`config.mk`:
```
export PLATFORM = ihp-sg13g2
export DESIGN_NAME = actor_scheduler
export DESIGN_NICKNAME = d
export VERILOG_FILES = /design/src/rtl/actor_scheduler.sv
export SDC_FILE = /design/constraint.sdc
export NUM_CORES = 1
export LEC_CHECK = 0
export BUFFER_PORTS_ARGS = -buffer_cell sg13g2_buf_2
export CAP_MARGIN = 20
export CORE_MARGIN = 20
export CORE_UTILIZATION = 35
export CTS_CLUSTER_DIAMETER = 120
export CTS_CLUSTER_SIZE = 4
export DETAILED_ROUTE_END_ITERATION = 8
export GPL_TIMING_DRIVEN = 0
export HOLD_SLACK_MARGIN = 0.06
export PLACE_DENSITY = 0.61
export SYNTH_ARGS = -nofsm -noshare
export SYNTH_HDL_FRONTEND = slang
export SYNTH_SLANG_ARGS = --single-unit
```
`constraint.sdc`:
```
create_clock -name clk -period 4.9 [get_ports clk]
set_clock_uncertainty 0.1 [all_clocks]
set_input_delay 0.98 -clock clk [delete_from_list [all_inputs] [get_ports clk]]
set_output_delay 0.98 -clock clk [all_outputs]
set_load 0.1 [all_outputs]
```
`src/rtl/actor_scheduler.sv`:
```
// actor_scheduler
//   Frame-synchronous scheduler for N_ACTORS game actors. A start pulse
//   snapshots every actor's position, sprite and enable flag. Enabled actors
//   are then streamed one at a time to the sprite renderer over a valid/ready
//   handshake. All N_ACTORS slots are visited once per frame, in ascending
//   wrapped order beginning at the base index. With ROTATE=1 the base index
//   advances after every completed frame, so overdraw/flicker is shared
//   fairly between actors.
//
// Ports
//   clk           system clock
//   reset         asynchronous, active-high reset
//   start         one-cycle frame-start pulse, accepted only when idle
//   positions     flat bus, actor i at [i*POS_W +: POS_W]
//   sprites       flat bus, actor i at [i*SPR_W +: SPR_W]
//   enables       per-actor visible flag
//   out_valid     position_out/sprite_out/actor_id hold a valid actor
//   out_ready     renderer accepts the current actor
//   position_out  selected actor position
//   sprite_out    selected actor sprite
//   actor_id      index of the selected actor
//   busy          high while scanning or presenting an actor
//   done          one-cycle pulse when the frame list is exhausted
module actor_scheduler #(
  parameter int N_ACTORS = 8,
  parameter int POS_W    = 12,
  parameter int SPR_W    = 8,
  parameter int ID_W     = 4,
  parameter int ROTATE   = 0
) (
  input  logic                      clk,
  input  logic                      reset,
  input  logic                      start,
  input  logic [N_ACTORS*POS_W-1:0] positions,
  input  logic [N_ACTORS*SPR_W-1:0] sprites,
  input  logic [N_ACTORS-1:0]       enables,
  output logic                      out_valid,
  input  logic                      out_ready,
  output logic [POS_W-1:0]          position_out,
  output logic [SPR_W-1:0]          sprite_out,
  output logic [ID_W-1:0]           actor_id,
  output logic                      busy,
  output logic                      done
);

  typedef enum logic [1:0] {
    ST_IDLE = 2'd0,
    ST_SCAN = 2'd1,
    ST_OUT  = 2'd2,
    ST_DONE = 2'd3
  } state_t;

  localparam logic [ID_W-1:0] LAST_IDX = ID_W'(N_ACTORS - 1);

  // Wrapping advance of an actor index: N_ACTORS-1 -> 0.
  function automatic logic [ID_W-1:0] next_idx(input logic [ID_W-1:0] i);
    logic [ID_W-1:0] r;
    if (i == LAST_IDX) begin
      r = ID_W'(0);
    end else begin
      r = i + ID_W'(1);
    end
    return r;
  endfunction

  state_t            state_r;
  logic [POS_W-1:0]  snap_pos_r [N_ACTORS];
  logic [SPR_W-1:0]  snap_spr_r [N_ACTORS];
  logic [N_ACTORS-1:0] snap_en_r;
  logic [ID_W-1:0]   idx_r;
  logic [ID_W-1:0]   cnt_r;
  logic [ID_W-1:0]   base_r;

  logic [POS_W-1:0]  sel_pos_s;
  logic [SPR_W-1:0]  sel_spr_s;
  logic              sel_en_s;
  logic              last_s;
  logic [ID_W-1:0]   idx_nxt_s;

  // AND-OR mux of the snapshot entry addressed by idx_r.
  always_comb begin
    sel_pos_s = {POS_W{1'b0}};
    sel_spr_s = {SPR_W{1'b0}};
    sel_en_s  = 1'b0;
    for (int i = 0; i < N_ACTORS; i++) begin
      sel_pos_s = sel_pos_s | ({POS_W{idx_r == ID_W'(i)}} & snap_pos_r[i]);
      sel_spr_s = sel_spr_s | ({SPR_W{idx_r == ID_W'(i)}} & snap_spr_r[i]);
      sel_en_s  = sel_en_s  | ((idx_r == ID_W'(i)) & snap_en_r[i]);
    end
    last_s    = (cnt_r == LAST_IDX);
    idx_nxt_s = next_idx(idx_r);
  end

  // Scheduler FSM with snapshot capture and registered outputs.
  always_ff @(posedge clk or posedge reset) begin
    if (reset) begin
      state_r      <= ST_IDLE;
      idx_r        <= {ID_W{1'b0}};
      cnt_r        <= {ID_W{1'b0}};
      base_r       <= {ID_W{1'b0}};
      snap_en_r    <= {N_ACTORS{1'b0}};
      for (int i = 0; i < N_ACTORS; i++) begin
        snap_pos_r[i] <= {POS_W{1'b0}};
        snap_spr_r[i] <= {SPR_W{1'b0}};
      end
      out_valid    <= 1'b0;
      position_out <= {POS_W{1'b0}};
      sprite_out   <= {SPR_W{1'b0}};
      actor_id     <= {ID_W{1'b0}};
      busy         <= 1'b0;
      done         <= 1'b0;
    end else begin
      case (state_r)
        ST_IDLE: begin
          done <= 1'b0;
          if (start) begin
            for (int i = 0; i < N_ACTORS; i++) begin
              snap_pos_r[i] <= positions[i*POS_W +: POS_W];
              snap_spr_r[i] <= sprites[i*SPR_W +: SPR_W];
            end
            snap_en_r <= enables;
            idx_r     <= base_r;
            cnt_r     <= {ID_W{1'b0}};
            busy      <= 1'b1;
            state_r   <= ST_SCAN;
          end
        end
        ST_SCAN: begin
          if (sel_en_s) begin
            position_out <= sel_pos_s;
            sprite_out   <= sel_spr_s;
            actor_id     <= idx_r;
            out_valid    <= 1'b1;
            state_r      <= ST_OUT;
          end else if (last_s) begin
            busy    <= 1'b0;
            state_r <= ST_DONE;
          end else begin
            idx_r <= idx_nxt_s;
            cnt_r <= cnt_r + ID_W'(1);
          end
        end
        ST_OUT: begin
          // Data stays frozen until the renderer takes it.
          if (out_ready) begin
            out_valid <= 1'b0;
            if (last_s) begin
              busy    <= 1'b0;
              state_r <= ST_DONE;
            end else begin
              idx_r   <= idx_nxt_s;
              cnt_r   <= cnt_r + ID_W'(1);
              state_r <= ST_SCAN;
            end
          end
        end
        ST_DONE: begin
          // start is deliberately not looked at here.
          done    <= 1'b1;
          state_r <= ST_IDLE;
          if (ROTATE != 0) begin
            base_r <= next_idx(base_r);
          end
        end
        default: begin
          state_r   <= ST_IDLE;
          out_valid <= 1'b0;
          busy      <= 1'b0;
          done      <= 1'b0;
        end
      endcase
    end
  end

endmodule
```
======== Yosys cells after proc, flatten, opt, wreduce, memory -nomap -nowiden ========
Cells that the tools add are included.
operators by class
  $add $sub $neg .......................... 2
  reductions and logical operators ........ 10
  bitwise gates (word level) .............. 45
  multiplexer cells ....................... 25
  equality and inequality tests ........... 16
operators by type and width
  operator             count
  $and 12x12->12       8
  $or 12x12->12        7
  $and 8x8->8          8
  $or 8x8->8           7
  $mux 4               8
  $pmux 4 s3           2
  $eq 4x3->1 const B   5
  $mux 2               5
  $add 4x1->4 const B  2
  $and 1x1->1          8
  $eq 4x2->1 const B   2
  $ne 2x2->1 const B   4
  $pmux 2 s4           1
  $or 1x1->1           7
  $mux 1               6
  $reduce_and 3->1     2
  $eq 2x2->1 const B   2
  $eq 4x1->1 const B   1
  $logic_not 4->1      1
  $pmux 1 s2           2
  $reduce_and 2->1     2
  $reduce_and 4->1     1
  $reduce_bool 2->1    2
  $ne 3x3->1 const B   1
  4 further kinds      4
word-level totals
  register bits after elaboration ......... 205
  word-level logic and storage cells ...... 124
  input port bits ......................... 172
  output and inout bits ................... 27

======== Depth between registers and ports, before layout ========
Gate-level depths: netlist of the first run.
  depth in word-level cells ............... 11
  mapped depth ............................ 9
  gate-level depth less buffers ........... 6

======== Least setup slack after synthesis of the first run ========
Ideal clock, no wire load.
  path kind ............................... input -> register
  start point ............................. input port start
  end point ............................... register snap_pos_r[87] in the netlist's numbering
  stages on the path ...................... 6
  setup time .............................. 0.122 ns
  data arrival time ....................... 1.669 ns
  slack ................................... 3.009 ns
  required time ........................... 4.678 ns
  path buffers ............................ 3
  cells stage by stage .................... nand2b_1 > nor2_1 > buf_2 > buf_2 > buf_2 > mux2_1
between the ends
  word-level cells in the longest chain between the ends .. 1
RTL lines
  element                            RTL line  RTL
  from (decl)                        33        input logic start,
  $reduce_and 2->1 (no source line)  n/a
  to (signal, indexed assignment)    103       snap_pos_r[i] <= {POS_W{1'b0}};
  to (signal, indexed assignment)    118       snap_pos_r[i] <= positions[i*POS_W +: POS_W];
  to (decl)                          67        logic [POS_W-1:0] snap_pos_r [N_ACTORS];
Every way passes these cells.
A chain may end at the register's enable or synchronous reset.

======== Worst setup path in the final report of the first run ========
Same ends and word-level chain as after synthesis.

==> results of run 1 <==
## routing by layer
layer	part of all wire [%]	track usage (%)	vias up
Metal5	0	0	-
Metal4	1.9	0.0738	0
Metal3	50	16.7	88
Metal2	48	19.9	3086
Metal1	-	-	3221
## per-stage QoR
stage          cells  area [sq um]
6_report         975         21100
5_1_grt          975         21100
4_1_cts          975         21100
3_5_place_dp     908         18400
3_3_place_gp     830         17800
2_1_floorplan    632         16000
## power by group through the flow
stage               clock network [mW]  logic, mW  registers, mW
floorplan                            0       1.16           3.95
global placement                     0       1.91           3.74
detailed placement                   0       2.02           3.70
CTS                               2.45       2.02           3.69
global route                      2.52       2.14           3.75
finish                            2.44       2.00           3.70
## kinds of logic after synthesis
logic type,after synthesis
buf+inv,53
mux,194
simple gates,71
flops,205
compound gates,107
xor+xnor,2
## cell type report
type / instances / area share, %
repair buffers: 276 / 11.2
inverters: 6 / 0.155
clock buffers: 65 / 13.0
clock inverters: 2 / 0.0601
plain buffers: 47 / 2.70
flip-flops and latches: 205 / 47.5
multi-input cells: 374 / 25.4
## path summary, 6_finish.rpt
path,from,end
worst min register to register,actor_id[3],actor_id[3]
min in group asynchronous,reset,snap_pos_r[5]
worst max register to register,state_r[1],snap_pos_r[87]
worst min-delay path,actor_id[3],actor_id[3]
worst max-delay path,start,snap_pos_r[87]
max in group asynchronous,reset,snap_spr_r[1]
## state kept, by name, summed over array words and instances, names as in the netlist
signal and cells:
snap_pos_r 96, snap_spr_r 64, position_out 12, snap_en_r 8, sprite_out 8, actor_id 4, cnt_r 4, idx_r 4
state_r 2, busy 1, done 1, out_valid 1
## placed cells by master, fill, tap and decap left out
cell type | synthesis | final
a21oi_1 | 8 | 8
mux2_1 | 192 | 192
mux2_2 | 2 | 2
nor2b_1 | 3 | 3
nand4_1 | 20 | 20
a22oi_1 | 83 | 83
inv_1 | 6 | 7
buf_8 | 7 | 16
o21ai_1 | 10 | 10
nand2b_2 | 1 | 1
nor2_1 | 10 | 10
nand3b_1 | 3 | 3
nand2b_1 | 6 | 6
and2_1 | 4 | 4
dfrbpq_1 | 205 | 205
a221oi_1 | 1 | 1
and3_1 | 1 | 1
nand2_1 | 11 | 11
inv_2 | 0 | 1
buf_2 | 14 | 212
buf_16 | 2 | 58
xor2_1 | 1 | 1
nor3_1 | 6 | 6
or2_1 | 1 | 1
xnor2_1 | 1 | 1
nand3_1 | 4 | 4
buf_4 | 2 | 2
a21o_1 | 5 | 5
nor4_1 | 1 | 1
buf_1 | 22 | 100
## critical path, delay by kind of cell
kind | cells | cell delay (ns)
buf+inv | 6 | 1.27
mux | 1 | 0.25
simple gates | 2 | 0.19
==> results.toml, run 1 <==
[clock_network]
clockBufferDepth = 3
cts_made_buffers = 61
postCtsResizedCells = 0
cts_setup_buffers = 0
cts.clk_slew.worst_paths_ns = 0.02
cts_tree = "done"
holdBufCountCts = 0
clock-sinks = 205
cts-htree-levels = 3
clockRootBuffer = "buf_8"
clkLatencyLatePin_ns = 0.33

[setup_path]
worstPathArrival_ns = 2.70
startpoint_type = "input port"
worstSetupPathType = "in -> reg"
r2r_cells = 10
cp_slowest_stage_delay_ns = 0.35
worstPathCellList = "buf_2, nand2b_1, nor2_1, buf_2, buf_2, buf_1, buf_2, buf_1, mux2_1"
worstPathMaxFanout = 8
cp.required_ns = 5.00
slowest_stage = "buf_1"
cp_common_cell = "buf_2"
cp-end-kind = "flip-flop"
rrSetupSlack_ns = 2.59

[sta]
slew_headroom_pct = 82.1
final_hold_viol_count = 0
min_period_over_period_pct = 53.0
fmax_mhz = 385
fin_ws_ns = 2.30
setup_viol = 0
slew_violations = 0
fin_crit_ns = 2.60
tns_ns = 0
whs_ns = 0.169
drv_fanout = 0
tightest_slew_ns = 0.449
rsz0062_at_grt = "no"

[placed_design]
place_hpwl_mm = 34.8
port-buffer-count = 198
gp_congestion = 0.566
pre_cts_ws_ns = 1.93

[synth]
yosys_warnings = 1
synthXorXnorAreaFrac_pct = 0.181
yosys.area_share.simple_pct = 4.15
synth-compound-area-share_pct = 7.13
synth_comb_area_leader = "multiplexers"
syn_area_sq_um = 16000
ys_ff_latch = 205
ys_top_cells_by_area = "dfrbpq_1 63%, mux2_1 22%, a22oi_1 5.6%"
synth_cells = 632
yosys.cell_count.top_type = "dfrbpq_1"
synth_fp_nets = 804
ys_seq_area_share_pct = 62.7
synth_area_leader_cell = "dfrbpq_1"
synthMuxAreaShare_pct = 22.0
netlist.area_leader.share_pct = 62.7
syn_area_per_cell_sq_um = 25.3
ys_top_cells_by_count = "205 x dfrbpq_1, 192 x mux2_1, 83 x a22oi_1"
ys.flop_type = "dfrbpq_1"
ys_types = 29

[min_path]
hold_path_class = "reg -> reg"
min_path_cells = 1

[run]
drv_cap = 0

[power]
power_density_nw_per_um2 = 385
seqPwrFrac_pct = 45.4
switching_power_mw = 2.00
pwr-share-comb_pct = 24.6
power_mw = 8.14
peakVddDrop_v = 0.00320
p_clk_share_pct = 30.0
p_leak_nw = 1650
swShare_pct = 24.6
p_int_mw = 6.14

[routing]
num_vias = 6395
wl_metal2_mm = 21.5
wire_per_inst_um = 46.2
dr.pass1.iters = 4
routed_wl_mm = 45.1
dr_wl_metal4_um = 874
viasPerCell = 6.56
ant_nets = 0
drt-initial-drc-count = 301
drc = 0
wl_metal3_mm = 22.7

[floorplanning]
pin_count = 199
die_w_um = 254
fp-row-count = 55
core_area_sq_um = 44400
design.die.area_sq_um = 64400
die-height_um = 254
start_util_pct = 36.0
tap_cells = 0

[cells_and_area]
area_delta_synth_final_pct = 32.0
num-fill-cells = 2429
fin_util_pct = 47.6
drive_gt1_share_pct = 29.9
multi_input_area_sq_um = 5360
antenna-diode-count = 0
seq_area_sq_um = 10000
nets = 1143

[global_routing]
grt_max_degree = 9
overflow = 0
grt_pass1_wl_mm = 62.5
grt_pass1_vias = 7167
antenna_found_initial = 0
grt.total_usage_pct = 9.10

[run_status]
status = "complete, no violations"
No activity file was read; power rests on OpenSTA's default activity.
==> run 2, diff against run 1 <==
- clock period: 4.9 -> 2.09 ns (I/O delays scaled with it)
==> run 2 against run 1 <==
Effect of this change: sequential share of layout area shrank 0.098 points; critical path type is now reg -> reg; global-route usage barely moved; worst setup slack got worse by 2.1 ns; cell count increased by 0.21%; die area unchanged; sequential power grew 130%; utilization is 0.098 points higher; via count rose by 0.50%; register-to-register slack worse by 2.4 ns; cell area increased by 0.21%; worst hold slack better by 0.0023 ns; count of clock-buffer cells in the layout is the same.
==> results.toml, run 2 (synthesis results as in run 1) <==
[setup_path]
r2r_start = "state_r[1]"
cp.required_ns = 2.19
worstSetupPathType = "reg -> reg"
crit_start = "state_r[1]"
worstPathArrival_ns = 2.02
startpoint_type = "flip-flop"
cp-end-kind = "flip-flop"
r2r_cells = 10
worstPathMaxFanout = 8

[cells_and_area]
nets = 1145
multi_input_area_sq_um = 5360
final_area_sq_um = 21200
area_delta_synth_final_pct = 32.3
largest-register = "snap_pos_r"
mostFrequentLayoutCell = "buf_2"
antenna-diode-count = 0
fin_util_pct = 47.7
top_regs = "snap_pos_r (96), snap_spr_r (64), position_out (12)"
largest_reg_flops = 96
final_cells = 977
final_cell_mix = "217 x buf_2, 205 x dfrbpq_1, 192 x mux2_1"
num-fill-cells = 2427
seq_area_sq_um = 10000
drive_gt1_share_pct = 30.7

[sta]
min_period_over_period_pct = 91.8
fin_crit_ns = 1.92
tns_ns = 0
drv_fanout = 0
rsz0062_at_grt = "no"
setup_viol = 0
final_hold_viol_count = 0
slew_violations = 0
slew_headroom_pct = 83.5
fmax_mhz = 521
tightest_slew_ns = 0.413

[clock_network]
clkLatencyLatePin_ns = 0.33
cts-htree-levels = 3
clock-sinks = 205
cts_setup_buffers = 0
clockBufferDepth = 3
clockRootBuffer = "buf_8"
cts_tree = "done"
cts.clk_slew.worst_paths_ns = 0.02
cts_made_buffers = 61

[global_routing]
overflow = 0
grt_busiest_layer = "Metal2"
grt_pass1_wl_mm = 63.1
gr-usage-metal2_pct = 20.4
antenna_found_initial = 0
grt.total_usage_pct = 9.15
grt_max_degree = 9
grt.metal4_usage_pct = 0.0872
grt_pass1_vias = 7161
metal3_usage_pct = 16.5

[routing]
routed_wl_mm = 45.3
num_vias = 6427
dr.pass1.iters = 4
ant_nets = 0
drt-initial-drc-count = 261
viasPerCell = 6.58
drc = 0
wire_per_inst_um = 46.3

[placed_design]
dp.cells = 910
port-buffer-count = 198
gp_congestion = 0.561
place_hpwl_mm = 35.2
place_area_sq_um = 18400

[min_path]
holdCritStartpoint = "actor_id[3]"
min_path_cells = 1
hold_path_class = "reg -> reg"

[power]
peakVddDrop_v = 0.0118
power_mw = 19.1
p_leak_nw = 1650
power_density_nw_per_um2 = 903

[floorplanning]
start_util_pct = 36.0
design.die.area_sq_um = 64400
fp-row-count = 55
pin_count = 199
die-height_um = 254
tap_cells = 0
die_w_um = 254
core_area_sq_um = 44400

[run]
drv_cap = 0

[run_status]
status = "complete, no violations"
[run 2: final timing paths]
kind | slack [ns] | end
setup / recovery | 0.17 | snap_spr_r[54]
hold / removal | 0.17 | actor_id[3]
setup reg to reg | 0.17 | snap_spr_r[54]
hold reg to reg | 0.17 | actor_id[3]
max in group asynchronous | 0.52 | snap_pos_r[94]
min in group asynchronous | 0.41 | snap_spr_r[24]
[run 2: stage by stage]
stage	hold slack, ns	setup WS [ns]
after floorplan	0.163	0.464
after CTS	0.154	0.00427
after global routing	0.148	0.0164
after detailed placement	0.168	-0.309
after global placement	0.164	-0.0744
final	0.171	0.170
[run 2: where the power goes]
part	switching (mW)	internal, mW
Clock	1.59	4.17
Sequential	0.693	7.97
Combinational	2.44	2.27
[run 2: timing repair]
item | 4_1_cts | 5_1_grt
resized for setup | 3 | 6
hold buffers | 0 | 0
endpoints found under the setup margin | 9 | 40
pin swaps | 0 | 0
[run 2: critical path: stages (launching register included)]
cell	delay (ns)
dfrbpq_1	0.17
buf_8	0.07
buf_1	0.13
nand2b_1	0.13
nor2_1	0.11
buf_2	0.15
buf_2	0.10
buf_1	0.16
buf_2	0.16
buf_1	0.28
mux2_1	0.22
[run 2: final cells by class]
class,count,area share (%)
buffer,47,2.70
clock buffer,65,13.0
clock inverter,2,0.0600
inverter,6,0.180
multi-input combinational,374,25.3
sequential,205,47.4
timing repair buffer,278,11.3
[run 2: per-layer routing]
| layer | vias to the layer above | wire [um] |
|---|---|---|
| Metal1 | 3219 | - |
| Metal2 | 3107 | 21800 |
| Metal3 | 101 | 22800 |
| Metal4 | 0 | 728 |
| Metal5 | - | 0 |
==> run 3, diff against run 2 <==
- ABC_AREA: default -> 1
- SETUP_SLACK_MARGIN: default -> 0.2
==> run 3 against run 2 <==
Effect of this change: global-route usage up 0.38 points; non-clock buffer count down 8; critical endpoint is now idx_r[0]; largest cell class unchanged; synthesized area up 2.3%.
==> results.toml, run 3 <==
[placed_design]
port-buffer-count = 198
dp.cells = 1029
place_hpwl_mm = 37.2
pre_cts_ws_ns = -0.466
gp_congestion = 0.534

[synth]
synth_fp_nets = 932
ys_seq_area_share_pct = 61.3
netlist.area_leader.share_pct = 61.3
yosys_warnings = 1
ys.flop_type = "dfrbpq_1"
ys_types = 25
ys_top_cells_by_area = "dfrbpq_1 61%, mux2_1 17%, a22oi_1 3.1%"
synth_cells = 760
ys_top_cells_by_count = "205 x dfrbpq_1, 155 x mux2_1, 48 x inv_1, 48 x nand2_1, 47 x a22oi_1"
synth_area_leader_cell = "dfrbpq_1"
syn_area_per_cell_sq_um = 21.6
ys_ff_latch = 205
yosys.cell_count.top_type = "dfrbpq_1"
syn_area_sq_um = 16400

[clock_network]
cts_made_buffers = 61
cts-htree-levels = 3
holdBufCountCts = 0
clkLatencyLatePin_ns = 0.33
clock-sinks = 205
cts.clk_slew.worst_paths_ns = 0.02
clockRootBuffer = "buf_8"
clockBufferDepth = 3
cts_tree = "done"

[setup_path]
worstSetupPathType = "reg -> reg"
cp-end-kind = "flip-flop"
r2r_cells = 15
startpoint_type = "flip-flop"
worstPathArrival_ns = 1.85
worstPathMaxFanout = 8
rrSetupSlack_ns = 0.34
r2r_start = "idx_r[0]"
cp.required_ns = 2.19
r2r-end = "idx_r[0]"
crit_start = "idx_r[0]"

[power]
p_leak_nw = 1690
peakVddDrop_v = 0.0149
power_density_nw_per_um2 = 888

[sta]
fin_crit_ns = 1.75
slew_headroom_pct = 83.3
tns_ns = 0
min_period_over_period_pct = 83.7
slew_violations = 0
fmax_mhz = 571
drv_fanout = 0
final_hold_viol_count = 0
setup_viol = 0
rsz0062_at_grt = "no"
tightest_slew_ns = 0.419
fin_ws_ns = 0.340

[routing]
viasPerCell = 6.32
routed_wl_mm = 47.6
wire_per_inst_um = 43.1
wl_metal3_mm = 22.5
wl_metal2_mm = 23.9
dr_wl_metal4_mm = 1.22
drc = 0
num_vias = 6993
top_layer_used = "Metal4"
ant_nets = 0
drt-initial-drc-count = 375
dr.pass1.iters = 4

[floorplanning]
pin_count = 199
tap_cells = 0
die_w_um = 256
fp-row-count = 56
design.die.area_sq_um = 65700
die-height_um = 256
core_area_sq_um = 45700
start_util_pct = 35.8

[cells_and_area]
num-fill-cells = 2585
largest-register = "snap_pos_r"
seq_area_sq_um = 10000
antenna-diode-count = 0
nets = 1274
multi_input_area_sq_um = 5630
area_delta_synth_final_pct = 32.1
top_regs = "snap_pos_r (96), snap_spr_r (64), position_out (12)"
fin_util_pct = 47.3
final_cell_mix = "216 x buf_2, 205 x dfrbpq_1, 155 x mux2_1"
largest_reg_flops = 96
final_cells = 1106
mostFrequentLayoutCell = "buf_2"
drive_gt1_share_pct = 29.7

[global_routing]
grt.total_usage_pct = 9.54
overflow = 0
grt_max_degree = 9
antenna_found_initial = 0
grt_pass1_vias = 7489
grt_pass1_wl_mm = 66.0

[min_path]
holdCritStartpoint = "cnt_r[3]"
hold_path_class = "reg -> reg"
hold_end = "cnt_r[3]"
min_path_cells = 2

[run_status]
status = "complete, no violations"

[run]
drv_cap = 0
## run 3: metal layers
metal	global-route usage (%)	vias up
Metal1	-	3508
Metal2	22.6	3378
Metal3	16.0	107
Metal4	0.186	0
Metal5	0	-
## run 3: cells by family after synthesis
logic type / after synthesis / synth area share [%]
flip-flops: 205 / 61.3
AND/OR/NAND/NOR: 194 / 10.3
multiplexers: 155 / 17.2
AO/OA/AOI/OAI: 113 / 6.92
buffers and inverters: 93 / 4.33
## run 3: through the flow
| step | total power, mW | instance area [sq um] | hold slack, ns |
|---|---|---|---|
| 6_report | 19.2 | 21600 | 0.170 |
| 3_5_place_dp | 13.4 | 18700 | 0.162 |
| 4_1_cts | 19.2 | 21500 | 0.148 |
| 3_3_place_gp | 13.2 | 18200 | 0.161 |
| 5_1_grt | 20.0 | 21600 | 0.137 |
| 2_1_floorplan | 11.8 | 16400 | 0.146 |
## run 3: worst max path at each step
stage	to	slack, ns
2_1_floorplan	actor_id[0]	0.46
3_3_place_gp	snap_pos_r[66]	-0.12
3_5_place_dp	sprite_out[5]	-0.47
4_1_cts	sprite_out[0]	0.20
5_1_grt	position_out[3]	0.20
6_report	idx_r[0]	0.34
## run 3: final cells by class
type / instances / area share, %
clock buffers: 65 / 12.7
multi-input cells: 462 / 26.0
plain buffers: 38 / 1.82
repair buffers: 279 / 11.5
flip-flops and latches: 205 / 46.4
inverters: 55 / 1.51
clock inverters: 2 / 0.0587
## run 3: power breakdown
part	switching [mW]	internal (mW)
registers	0.643	7.93
logic	2.75	2.16
clock network	1.57	4.17
## run 3: what timing repair did
action	CTS	global route
setup endpoints to repair	21	33
resized for setup	16	12
pin swaps	2	2
setup buffers	2	8
## run 3: worst max-delay path: stages (launching register included)
cell and delay (ns):
dfrbpq_1 0.18, buf_8 0.09, nand2_2 0.05, nor2_2 0.06, buf_8 0.08, buf_4 0.11
nand2_2 0.04, nand2_1 0.06, nor2_2 0.09, nand2_2 0.07, nand2_2 0.06, buf_1 0.16
buf_4 0.14, buf_1 0.16, nand4_1 0.12, nand2_1 0.06
